`config.mk`:
```
export PLATFORM = asap7
export DESIGN_NAME = serial_deser
export DESIGN_NICKNAME = d
export VERILOG_FILES = /design/src/rtl/serial_deser_pkg.sv /design/src/rtl/serial_deser.sv
export SDC_FILE = /design/constraint.sdc
export NUM_CORES = 1
export LEC_CHECK = 0
export ABC_AREA = 0
export BUFFER_PORTS_ARGS = -buffer_cell BUFx4_ASAP7_75t_R
export CAP_MARGIN = 10
export CELL_PAD_IN_SITES_DETAIL_PLACEMENT = 1
export CELL_PAD_IN_SITES_GLOBAL_PLACEMENT = 1
export CORE_MARGIN = 1
export CORE_UTILIZATION = 47
export CORNER = TC
export CTS_BUF_LIST = BUFx4_ASAP7_75t_R
export DETAILED_ROUTE_END_ITERATION = 16
export PLACE_DENSITY_LB_ADDON = 0.08
export SYNTH_ARGS = -nofsm -noshare
export SYNTH_HDL_FRONTEND = slang
export SYNTH_SLANG_ARGS = --single-unit
```
`constraint.sdc`:
```
# times in ps, capacitances in fF
create_clock -name clk -period 430 [get_ports clk]
set_clock_uncertainty 20 [all_clocks]
set_input_delay 21.5 -clock clk [delete_from_list [all_inputs] [get_ports clk]]
set_output_delay 21.5 -clock clk [all_outputs]
set_load 0.5 [all_outputs]
```
`src/rtl/serial_deser_pkg.sv`:
```
// Shared definitions for the serial-to-parallel receiver.
package serial_deser_pkg;

   typedef enum logic {
      ST_IDLE  = 1'b0,
      ST_SHIFT = 1'b1
   } state_t;

endpackage

```
`src/rtl/serial_deser.sv`:
```
// Serial-to-parallel receiver: assembles WIDTH-bit words from a 1-bit stream
// and presents them on a valid/ready output register with abort/overrun flags.
module serial_deser
   import serial_deser_pkg::*;
#(
   parameter int unsigned WIDTH     = 4,
   parameter bit          MSB_FIRST = 1'b0
) (
   input  logic             clk,
   input  logic             rst,
   input  logic             sin,
   input  logic             sin_en,
   output logic [WIDTH-1:0] dout,
   output logic             dout_valid,
   input  logic             dout_ready,
   output logic             busy,
   output logic             frame_err,
   output logic             overrun
);

   localparam int unsigned CW = (WIDTH > 1) ? $clog2(WIDTH) : 1;

   state_t           state;
   logic [CW-1:0]    cnt;
   logic [WIDTH-1:0] shreg;

   logic [CW-1:0]    idx_c;
   logic [WIDTH-1:0] word_c;
   logic             last_c;

   // Current bit merged into the partial word so the last bit loads dout directly.
   always_comb begin
      idx_c  = MSB_FIRST ? (CW'(WIDTH - 1) - cnt) : cnt;
      word_c = shreg;
      word_c[idx_c] = sin;
      last_c = (state == ST_SHIFT) && sin_en && (cnt == CW'(WIDTH - 1));
   end

   assign busy = (state == ST_SHIFT);

   always_ff @(posedge clk) begin
      if (rst) begin
         state      <= ST_IDLE;
         cnt        <= '0;
         shreg      <= '0;
         dout       <= '0;
         dout_valid <= 1'b0;
         frame_err  <= 1'b0;
         overrun    <= 1'b0;
      end else begin
         frame_err <= 1'b0;

         case (state)
            ST_IDLE: begin
               if (sin_en) begin
                  shreg <= word_c;
                  cnt   <= CW'(1);
                  state <= ST_SHIFT;
               end
            end
            ST_SHIFT: begin
               if (!sin_en) begin
                  frame_err <= 1'b1;
                  cnt       <= '0;
                  shreg     <= '0;
                  state     <= ST_IDLE;
               end else if (last_c) begin
                  cnt   <= '0;
                  shreg <= '0;
                  state <= ST_IDLE;
               end else begin
                  shreg <= word_c;
                  cnt   <= cnt + CW'(1);
               end
            end
            default: state <= ST_IDLE;
         endcase

         // Output slice: a full, unaccepted register drops the new word.
         if (last_c) begin
            if (!dout_valid || dout_ready) begin
               dout       <= word_c;
               dout_valid <= 1'b1;
            end else begin
               overrun <= 1'b1;
            end
         end else if (dout_valid && dout_ready) begin
            dout_valid <= 1'b0;
         end
      end
   end

endmodule

```
==> results of run 1 <==
[state kept, by name, summed over array words and instances (netlist names)]
register	flops
dout	4
shreg	3
cnt	2
busy	1
dout_valid	1
frame_err	1
overrun	1
[Yosys cell counts]
master,number
AO21x1_ASAP7_75t_R,2
INVx1_ASAP7_75t_R,12
OR3x1_ASAP7_75t_R,8
OR2x2_ASAP7_75t_R,2
NOR2x1_ASAP7_75t_R,5
OAI22x1_ASAP7_75t_R,3
NAND2x1_ASAP7_75t_R,2
AND2x2_ASAP7_75t_R,5
NAND3x1_ASAP7_75t_R,1
INVx4_ASAP7_75t_R,1
BUFx4f_ASAP7_75t_R,1
BUFx6f_ASAP7_75t_R,1
DFFHQNx1_ASAP7_75t_R,13
AOI211x1_ASAP7_75t_R,3
OAI21x1_ASAP7_75t_R,1
XNOR2x2_ASAP7_75t_R,1
OA211x2_ASAP7_75t_R,1
AND3x1_ASAP7_75t_R,1
OA21x2_ASAP7_75t_R,1
AOI21x1_ASAP7_75t_R,3
[timing repair]
action,CTS,global route
hold buffers,6,0
resized for setup,0,0
hold endpoints to repair,10,0
[per-layer routing]
metal	wire, um	track usage	vias up
M1	-	-	256
M2	62	0.108	300
M3	71	0.102	24
M4	11	0.0237	11
M5	6	0.0253	0
M6	0	0	0
M7	0	0	-
[report_power, final]
part	switching, mW	leakage (nW)	internal (mW)
combinational	0.00425	7.12	0.00404
sequential	0.00101	2.87	0.0368
clock	0.0114	0.477	0.0166
[through the flow]
step           hold slack (ps)  power (mW)  cell area [um2]  std cells  setup slack (ps)
3_5_place_dp              30.2      0.0465             10.7        107               180
5_1_grt                   2.30      0.0760             11.5        117               178
6_report                  1.07      0.0742             11.5        117               185
2_1_floorplan             9.10      0.0445             8.82         67               197
3_3_place_gp              29.4      0.0464             10.7        107               185
4_1_cts                  0.562      0.0748             11.5        117               183
[kinds of logic (layout without fill, tap and decap cells)]
group	Yosys count	count (layout)	synth area share
simple gates	24	24	0.246
buf+inv	15	35	0.0992
compound gates	14	14	0.207
flops	13	13	0.430
xor+xnor	1	1	0.0182
[final timing paths]
check	startpoint	to
worst max-delay path	cnt[1]	dout[3]
worst min-delay path	sin_en	frame_err
worst max register to register	cnt[1]	dout[3]
worst min register to register	shreg[0]	shreg[0]
[worst max-delay path, cell delays in order, from the launching register on]
cell and delay, ps:
DFFHQNx1_ASAP7_75t_R 78, OR3x1_ASAP7_75t_R 45, OR2x2_ASAP7_75t_R 33, NOR2x1_ASAP7_75t_R 24, OA211x2_ASAP7_75t_R 33
[cells in the final DEF, fill, tap and decap left out]
cell type / instances
AOI211x1_ASAP7_75t_R: 3
OAI22x1_ASAP7_75t_R: 3
OR3x1_ASAP7_75t_R: 8
OA21x2_ASAP7_75t_R: 1
OAI21x1_ASAP7_75t_R: 1
NAND2x1_ASAP7_75t_R: 2
INVx1_ASAP7_75t_R: 12
BUFx4_ASAP7_75t_R: 16
AND2x2_ASAP7_75t_R: 5
AOI21x1_ASAP7_75t_R: 3
AND3x1_ASAP7_75t_R: 1
OR2x2_ASAP7_75t_R: 2
DFFHQNx1_ASAP7_75t_R: 13
BUFx2_ASAP7_75t_R: 6
INVx4_ASAP7_75t_R: 1
NOR2x1_ASAP7_75t_R: 5
NAND3x1_ASAP7_75t_R: 1
AO21x1_ASAP7_75t_R: 2
OA211x2_ASAP7_75t_R: 1
XNOR2x2_ASAP7_75t_R: 1
[area by class of cell]
type / count / area (um2) / area share
multi-input combinational: 39 / 4.16 / 0.361
timing repair buffer: 18 / 1.66 / 0.144
inverter: 13 / 0.612 / 0.0532
clock buffer: 4 / 0.408 / 0.0355
tap: 30 / 0.875 / 0.0760
sequential: 13 / 3.79 / 0.330
==> results by stage, run 1 <==
STA:
- Setup repair after global routing left no endpoint under its margin.
- Setup violations remaining at the end of the flow were counted as 0.
- The final-layout setup total negative slack is 0 ps.
- Counting I/O delays and the setup requirement, the final critical path takes 245 ps.
- The transition at the pin with the smallest max-transition slack is 71.8 ps.
- The number of max-slew violations in the final report is 0.
- Timing would allow up to 4070 MHz.
- In the finished design, the share of the clock period the worst path needs comes to 0.571.
- The final count of hold timing violations is 0.
- Measured against its own limit, the worst slew margin works out to 0.776.

Floorplanning:
- The row count is 15.
- The y dimension of the die is 6.33 um.
- The initial utilization of the core area, before any placement, comes to 0.511.
- The die area is 40.1 um2.
- The die span in x is 6.33 um.
- The number of placed I/O pins is 13.
- The region available for standard cell placement spans 17.3 um2.

Cells and area:
- Measured on the finished design, the core utilization comes to 0.666.
- In the final layout, the share of cells above drive strength 1 is 0.379.
- The filler cells instantiated in the layout total 139.
- For this run, the post-layout net count is 93.
- From synthesis to final layout, the design area changed by 30.4%.
- The antenna diode count is 0.

Outcome:
- The flow ran to the end, and the final reports show no timing, DRC or antenna violations.

Synth:
- The register bit total from synthesis is 13.
- After synthesis, the mean cell area works out to 0.132 um2.
- By area the synthesized netlist is led by DFFHQNx1_ASAP7_75t_R 43%, OR3x1_ASAP7_75t_R 7.9%, AOI211x1_ASAP7_75t_R 6.0%, INVx1_ASAP7_75t_R 6.0%, AND2x2_ASAP7_75t_R 5.0%.
- The library cell occupying the most area in the post-synthesis netlist is DFFHQNx1_ASAP7_75t_R.
- The number of distinct standard cells referenced by the synthesized netlist is 20.
- For this run, the register share of the synthesized area comes to 0.430.
- The number of nets in the synthesized netlist is 72.
- The share of synthesized area in the top cell type comes to 0.430.
- The summed instance area of the synthesized netlist is 8.82 um2.
- Synthesis produced a netlist whose cell count is 67.
- For this run, the number of Yosys warnings is 1.

Placed design:
- The weighted congestion at the end of routability-driven global placement is 0.489.
- The placed wire-length estimate after detailed placement is 109 um.
- The count of input and output buffers is 12.

GRT:
- The total overflow left after global routing is 0.
- Across every metal layer, demand over resource in global routing totals 0.0528.
- Entering global routing, the biggest net connects 9 pins.
- The first-pass GRT wire length is 261 um.
- The via count of the first global-routing pass is 600.

Clock tree:
- TritonCTS built the clock tree.
- In this run the number of H-tree levels came out at 1.
- The number of clock sinks seen by CTS is 13.
- The post-CTS setup-driven buffer insertion count is 0.
- The later pin in the worst-skew pair is clocked with a latency of 48 ps.
- After clock tree synthesis, the clock-pin slew on the worst setup and hold paths is 17 ps.
- The worst-case clock buffer depth is 2.
- TritonCTS created 3 clock buffers.
- CTS placed an instance of BUFx4_ASAP7_75t_R at the clock tree root.

Run:
- The number of max-capacitance violations reported is 0.

Setup path:
- The endpoint type of the worst setup path is a flop.
- For the worst setup path, the data arrival time is 263 ps.
- Along the worst path, the maximum fanout reaches 8.
- The path type of the worst setup path is flop to flop.
- The depth of the most critical reg-to-reg path is 4.
- The critical path launch point type is a flop.
- The required time at the endpoint of the critical path is 447 ps.
- Setup slack on the worst reg-to-reg path comes out at 185 ps.

Routing:
- Before antenna repair, the detailed router went through 2 iterations.
- In this run the remaining antenna-violating nets after routing total 0.
- The via count is 591.
- After detailed routing, the average wire length per cell comes to 1.29 um.
- The wire length reported by the detailed router is 151 um.
- After detailed routing, the number of vias per cell comes to 5.05.
- In the routed design, unresolved DRC markers number 0.
- The DRC violation total after the first TritonRoute iteration is 4.

Min path:
- The class of the tightest hold or removal check is input pin to flop.
- The worst hold path passes through 4 cells.

Power and ir drop:
- The static leakage is 10.5 nW.
- The worst-case vdd ir drop is 1.62 mV.
- In this run the power density over the cells is 6450 nW/um2.
Power figures use the tool's default switching activity.
==> run 2: changes to the inputs <==
--- a/config.mk
+++ b/config.mk
@@ -10,8 +10,9 @@
 export CAP_MARGIN = 10
 export CELL_PAD_IN_SITES_DETAIL_PLACEMENT = 1
 export CELL_PAD_IN_SITES_GLOBAL_PLACEMENT = 1
+export CORE_ASPECT_RATIO = 0.75
 export CORE_MARGIN = 1
-export CORE_UTILIZATION = 47
+export CORE_UTILIZATION = 39
 export CORNER = TC
 export CTS_BUF_LIST = BUFx4_ASAP7_75t_R
 export DETAILED_ROUTE_END_ITERATION = 16
==> constraint.sdc (replaced) <==
# times in ps, capacitances in fF
create_clock -name clk -period 210 [get_ports clk]
set_clock_uncertainty 20 [all_clocks]
set_input_delay 10.5 -clock clk [delete_from_list [all_inputs] [get_ports clk]]
set_output_delay 10.5 -clock clk [all_outputs]
set_load 0.5 [all_outputs]
==> results by stage, run 2 (synthesis gave the netlist of run 1 again) <==
Outcome:
- The run finished, with violations left.
- The checks that failed: setup timing.

Cells and area:
- The flip-flop count of the largest register after layout is 4 (unchanged).
- The largest registers in the layout are dout x4, shreg x3, cnt x2.
- The area growth from synthesis to layout is 40.2%.
- The antenna diode count was 0 (unchanged).
- The commonest non-fill, non-tap cell in the layout is BUFx4_ASAP7_75t_R.
- The share of layout cells above drive strength 1 is 0.464 (+0.0846).
- The largest register by flop count is dout.
- The number of nets in the layout came to 103 (+11%).
- The final cell area excluding filler cells is 12.4 um2 (+7.5%).
- The top cell types in the final layout, fill and taps aside, are 16 x BUFx4_ASAP7_75t_R, 13 x DFFHQNx1_ASAP7_75t_R, 11 x INVx1_ASAP7_75t_R.

Clock tree:
- The number of clock sinks seen by CTS is 13 (unchanged).
- The clock root buffer master is BUFx4_ASAP7_75t_R.
- The worst-case clock buffer depth is 2 (unchanged).
- The TritonCTS buffer count is 3 (unchanged).
- The H-tree depth is 1 (unchanged).
- The clock tree from TritonCTS is done.
- The post-CTS clock slew at the launch and capture registers of the worst setup and hold paths is 17 ps (about the same).
- The clock network latency to the later pin of the worst-skew pair came to 49 ps (about the same).

Power and ir drop:
- The cell-internal power is 0.119 mW (+110%).
- The part of the total power dissipated in the clock network was 0.375 (-0.003).
- The worst-case vdd ir drop is 4.54 mV (+180%).
- The power dissipated by switching net loads came to 0.0352 mW (+110%).
- The final total power came to 0.155 mW (+110%).
- The switching power as a share of total power came to 0.228 (+0.00306).
- The static leakage is 12.2 nW (+16%).
- The share of total power in combinational logic was 0.131 (+0.019).
- The power per cell area came to 12500 nW/um2 (+94%).
- The part of the total power dissipated in sequential elements is 0.494 (-0.016).

Min path:
- The class of the tightest hold or removal check is input pin to flop.
- The count of cells along the worst hold path is 4 (unchanged).

GRT:
- The first-pass GRT wire length is 286 um (+9.6%).
- The global route total overflow was 0 (unchanged).
- The via count of the first global-routing pass is 654 (+9.0%).
- The maximum number of pins on one net before global-route repair came to 8 (-1).
- The global-route usage over all layers is 0.0504 (-0.00243).

STA:
- The final period utilization came to 1.00 (+0.433).
- The transition at the pin with the smallest max-transition slack is 72.1 ps (+0.262 ps).
- The clock period minus worst slack was 211 ps (-34.6 ps).
- Setup repair after global routing could not meet its margin everywhere.
- The worst slew margin relative to its limit is 0.775 (-0.000819).
- The upper clock frequency limit is 4740 MHz (+16%).
- The setup slack of the critical path after layout is -0.766 ps (-185 ps).
- The hold slack came to 2.93 ps (+1.86 ps).
- The final number of setup-violating endpoints is 1 (+1).
- The final count of hold timing violations is 0 (unchanged).
- The number of max-slew violations in the final report was 0 (unchanged).

Routing:
- The length of the first detailed-routing pass in iterations was 2 (unchanged).
- The number of routed nets with antenna violations came to 0 (unchanged).
- The wire length per cell after detailed routing came to 1.33 um (+2.9%).
- The DRC violation total after the first TritonRoute iteration is 1 (-3).
- The wire length reported by the detailed router came to 166 um (+9.9%).
- The final routed DRC violation total came to 0 (unchanged).
- The number of vias per cell is 5.48 (+8.5%).
- The via count is 685 (+16%).

Setup path:
- The maximum fanout along the worst path came to 3 (-5).
- The worst setup path is captured at a flop.
- In this design, the critical path's most frequently occurring cell is OR3x1_ASAP7_75t_R.
- The depth of the most critical reg-to-reg path came to 4 (unchanged).
- The data arrival time of the worst path is 235 ps (-27 ps).
- The count of buffering cells on the critical path with inverters included is 0 (unchanged).
- The slowest stage of the critical path belongs to the cell DFFHQNx1_ASAP7_75t_R.
- The critical path launch point type is a flop.
- The cell type group with the largest total delay on the critical path is simple AND/OR/NAND/NOR gates.
- The setup path with the least slack is of type flop to flop.
- Traced cell by cell, the critical path runs through OR3x1 > OR2x2 > OR3x1 > OA211x2.
- The required time at the endpoint of the critical path is 235 ps (-213 ps).
- The biggest cell delay along the critical path was 54 ps (-23 ps).
- The cell depth of the worst setup path is 4 (unchanged).

Run:
- The number of max-capacitance violations reported is 0 (unchanged).

Placed design:
- The worst-case setup slack after placement is -1.74 ps (-182 ps).
- The placed wire-length estimate after detailed placement is 126 um (+15%).
- The weighted congestion at the end of routability-driven global placement came to 0.473 (-3.3%).
- The count of input and output buffers was 12 (unchanged).
- The cell area after placement came to 11.2 um2 (+4.9%).

Floorplanning:
- The number of placed I/O pins is 13 (unchanged).
- The die span in x is 7.49 um (+18%).
- The row count is 14 (-1).
- The core box area is 20.6 um2 (+19%).
- The effective utilization at floorplan is 0.428 (-0.0827).
- The die area came to 45.8 um2 (+14%).
- The y dimension of the die is 6.12 um (-3.4%).
==> run 2: cell types whose count changed in the layout (fill, tap and decap cells not counted), sizes merged <==
cell and delta:
BUF +10
==> run 2: cell type report <==
class                           count  area (um2)
Inverter                           13       0.627
Multi-Input combinational cell     39        4.21
Timing Repair Buffer               28        2.51
Tap cell                           28       0.816
Clock buffer                        4       0.408
Fill cell                         151        8.25
Sequential cell                    13        3.79
==> run 2: metal layers <==
layer	global-route usage	vias to the layer above	share of wire	wire, um
M7	0	-	0	0
M6	0	0	0	0
M5	0.0188	0	0.042	7
M4	0.0283	11	0.078	13
M3	0.0953	31	0.45	75
M2	0.105	367	0.42	70
M1	-	276	-	-
==> run 2: through the flow <==
| stage | cells | utilization | TNS, ps |
|---|---|---|---|
| floorplan | 67 | - | -46.8 |
| global placement | 111 | 0.542 | 0 |
| detailed placement | 111 | 0.542 | -1.74 |
| CTS | 123 | 0.591 | -3.86 |
| global route | 125 | 0.600 | -10.5 |
| finish | 125 | 0.600 | -0.766 |
==> run 2: power by group through the flow <==
stage               registers, mW  logic (mW)  clock network [mW]
finish                     0.0764      0.0203              0.0579
global route               0.0764      0.0214              0.0615
CTS                        0.0764      0.0202              0.0591
detailed placement         0.0790      0.0176                   0
global placement           0.0789      0.0175                   0
floorplan                  0.0795      0.0115                   0
==> run 2: worst register-to-register path, stage delays in order (launching register included) <==
cell and delay [ps]:
DFFHQNx1_ASAP7_75t_R 54, OR3x1_ASAP7_75t_R 38, OR2x2_ASAP7_75t_R 32, OR3x1_ASAP7_75t_R 28
OA211x2_ASAP7_75t_R 34
==> run 2: path summary, 6_finish.rpt <==
check              to  slack [ps]      from
max           dout[3]        -0.8    cnt[1]
max reg2reg   dout[3]        -0.8    cnt[1]
min reg2reg  shreg[0]          33  shreg[0]
min          shreg[0]           3    sin_en
==> run 2: timing repair <==
item	4_1_cts	5_1_grt
pin swaps	2	2
setup buffers	0	2
hold endpoints to repair	12	0
endpoints found under the setup margin	1	4
hold buffers	8	0
resized for setup	0	1
==> run 3: changes to the inputs <==
--- a/config.mk
+++ b/config.mk
@@ -17,6 +17,7 @@
 export CTS_BUF_LIST = BUFx4_ASAP7_75t_R
 export DETAILED_ROUTE_END_ITERATION = 16
 export PLACE_DENSITY_LB_ADDON = 0.08
+export SETUP_SLACK_MARGIN = 40.0
 export SYNTH_ARGS = -nofsm -noshare
 export SYNTH_HDL_FRONTEND = slang
 export SYNTH_SLANG_ARGS = --single-unit
==> results by stage, run 3 (synthesis gave the netlist of run 1 again) <==
Clock tree:
- The clock network latency to the later pin of the worst-skew pair came to 49 ps (about the same).
- TritonCTS built the clock tree.
- The TritonCTS buffer count came to 3 (unchanged).
- The cell sitting at the root of the clock tree is a BUFx4_ASAP7_75t_R.
- The worst-case clock buffer depth is 2 (unchanged).
- The post-CTS clock slew at the launch and capture registers of the worst setup and hold paths is 18 ps (about the same).
- The H-tree depth is 1 (unchanged).
- The number of clock sinks seen by CTS is 13 (unchanged).

STA:
- The setup slack of the critical path after layout came to -1.81 ps (-1.05 ps).
- The upper clock frequency limit is 4720 MHz (-0.49%).
- The worst slew margin relative to its limit was 0.868 (+0.0932).
- The transition at the pin with the smallest max-transition slack is 42.3 ps (-29.8 ps).
- The final number of setup-violating endpoints is 1 (unchanged).
- The hold slack is 1.60 ps (-1.33 ps).
- The final-layout setup total negative slack is -1.81 ps (-1.05 ps).
- Setup repair after global routing could not meet its margin everywhere.
- The clock period minus worst slack is 212 ps (+1.05 ps).
- The final count of hold timing violations is 0 (unchanged).
- The final period utilization came to 1.01 (+0.00498).
- The number of max-slew violations in the final report is 0 (unchanged).

Setup path:
- STA classifies the critical path endpoint as a flop.
- The path type of the worst setup path is flop to flop.
- The data arrival time of the worst path was 236 ps (about the same).
- The maximum fanout along the worst path is 3 (unchanged).
- The required time at the endpoint of the critical path is 234 ps (about the same).
- STA classifies the critical path startpoint as a flop.

Cells and area:
- The largest register by flop count is dout.
- The flip-flop count of the largest register after layout is 4 (unchanged).
- The number of nets in the layout came to 106 (+2.9%).
- The library cell used most frequently in the layout, excluding fill and tap cells, is DFFHQNx1_ASAP7_75t_R.
- The number of standard cells in the final layout excluding fillers is 128 (+2.4%).
- Leaving out fill and tap cells, the most frequent cells in the layout are 13 x DFFHQNx1_ASAP7_75t_R, 9 x INVx1_ASAP7_75t_R, 9 x BUFx4_ASAP7_75t_R.
- The antenna diode count is 0 (unchanged).
- The final core utilization is 0.651 (+0.0516).
- The area growth from synthesis to layout is 52.2%.
- The largest registers in the layout are dout x4, shreg x3, cnt x2.
- The share of layout cells above drive strength 1 is 0.520 (+0.0561).

GRT:
- The global-route usage over all layers is 0.0504 (about the same).
- The first-pass GRT wire length is 285 um (-0.35%).
- The global route total overflow is 0 (unchanged).
- The maximum number of pins on one net before global-route repair is 8 (unchanged).
- The via count of the first global-routing pass was 659 (+0.76%).

Floorplanning:
- The effective utilization at floorplan came to 0.428 (unchanged).
- The die area was 45.8 um2 (unchanged).
- The y dimension of the die is 6.12 um (unchanged).
- The die span in x is 7.49 um (unchanged).
- The core box area is 20.6 um2 (unchanged).
- The row count is 14 (unchanged).
- The number of placed I/O pins came to 13 (unchanged).

Routing:
- The sum of M4 wire segment lengths after detailed routing came to 9 um (-31%).
- The highest routed metal layer is M5.
- The number of routed nets with antenna violations came to 0 (unchanged).
- The wire length reported by the detailed router came to 162 um (-2.4%).
- The wire length the detailed router placed on M2 is 73 um (+4.3%).
- The routed length on M3 is 75 um (unchanged).
- The via count was 626 (-8.6%).
- The final routed DRC violation total was 0 (unchanged).
- The wire length per cell after detailed routing was 1.27 um (-4.7%).
- The number of vias per cell is 4.89 (-11%).
- The length of the first detailed-routing pass in iterations came to 3 (+1).
- The DRC violation total after the first TritonRoute iteration came to 1 (unchanged).

Outcome:
- The flow ran to the end, but the final reports show violations.
- The checks that failed: setup timing.

Power and ir drop:
- The worst-case vdd ir drop is 3.93 mV (-13%).
- The static leakage is 14.4 nW (+19%).
- The final total power is 0.160 mW (+3.2%).
- The power per cell area is 11900 nW/um2 (-5.0%).

Placed design:
- The count of input and output buffers came to 12 (unchanged).
- The weighted congestion at the end of routability-driven global placement is 0.467 (-1.4%).
- The instance count after placement with tap cells included came to 110 (-0.90%).
- The placed wire-length estimate after detailed placement was 116 um (-8.1%).

Min path:
- The worst hold path belongs to the class input pin to flop.

Run:
- The number of max-capacitance violations reported is 0 (unchanged).
run 3: cell count changes in the layout (fill, tap and decap cells not counted):
cell,before,now
BUFx4_ASAP7_75t_R,16,9
BUFx3_ASAP7_75t_R,8,7
NAND3x1_ASAP7_75t_R,1,0
BUFx6f_ASAP7_75t_R,0,7
AND2x4_ASAP7_75t_R,0,1
BUFx2_ASAP7_75t_R,8,7
INVx3_ASAP7_75t_R,0,1
NAND2x1_ASAP7_75t_R,2,1
INVx1_ASAP7_75t_R,11,9
INVx5_ASAP7_75t_R,0,1
NAND3x2_ASAP7_75t_R,0,1
NAND2x2_ASAP7_75t_R,0,1
BUFx4f_ASAP7_75t_R,0,5
AND2x2_ASAP7_75t_R,5,4
run 3: power by group:
group / total [mW] / internal (mW) / leakage, nW / switching (mW)
logic: 0.0252 / 0.0132 / 11.1 / 0.0119
registers: 0.0764 / 0.0754 / 2.87 / 0.00103
clock network: 0.0580 / 0.0341 / 0.477 / 0.0239
run 3: final timing paths:
check	start	end	slack (ps)	cells after the start
setup / recovery	busy	dout[3]	-2	4
hold / removal	rst	shreg[0]	2	4
setup reg to reg	busy	dout[3]	-2	4
hold reg to reg	shreg[0]	shreg[0]	33	1
run 3: layer usage:
metal / track usage / vias to the layer above
M1: - / 281
M3: 0.0982 / 21
M4: 0.0239 / 10
M6: 0 / 0
M2: 0.109 / 314
M7: 0 / -
M5: 0.0138 / 0
run 3: through the flow:
step	area, um2	worst slack, ps
after floorplan	8.88	-18.3
after global placement	11.1	2.27
after detailed placement	11.1	-0.724
after CTS	13.1	-2.58
after global routing	13.4	-7.12
final	13.4	-1.81
run 3: cell type report:
type / count / area (um2)
Inverter: 13 / 0.714
Sequential cell: 13 / 3.79
Multi-Input combinational cell: 39 / 4.46
Fill cell: 165 / 7.19
Clock buffer: 4 / 0.408
Timing Repair Buffer: 31 / 3.24
Tap cell: 28 / 0.816
run 3: critical path: stages (launching register included):
cell                  delay [ps]
DFFHQNx1_ASAP7_75t_R          54
OR3x1_ASAP7_75t_R             37
OR2x2_ASAP7_75t_R             33
OR3x1_ASAP7_75t_R             29
OA211x2_ASAP7_75t_R           35
run 3: what timing repair did:
item | in CTS | in global routing
setup buffers | 5 | 2
hold buffers | 7 | 0
pin swaps | 9 | 5
resized for setup | 19 | 5
cloned | 0 | 0
endpoints found under the setup margin | 15 | 18
hold endpoints to repair | 12 | 0
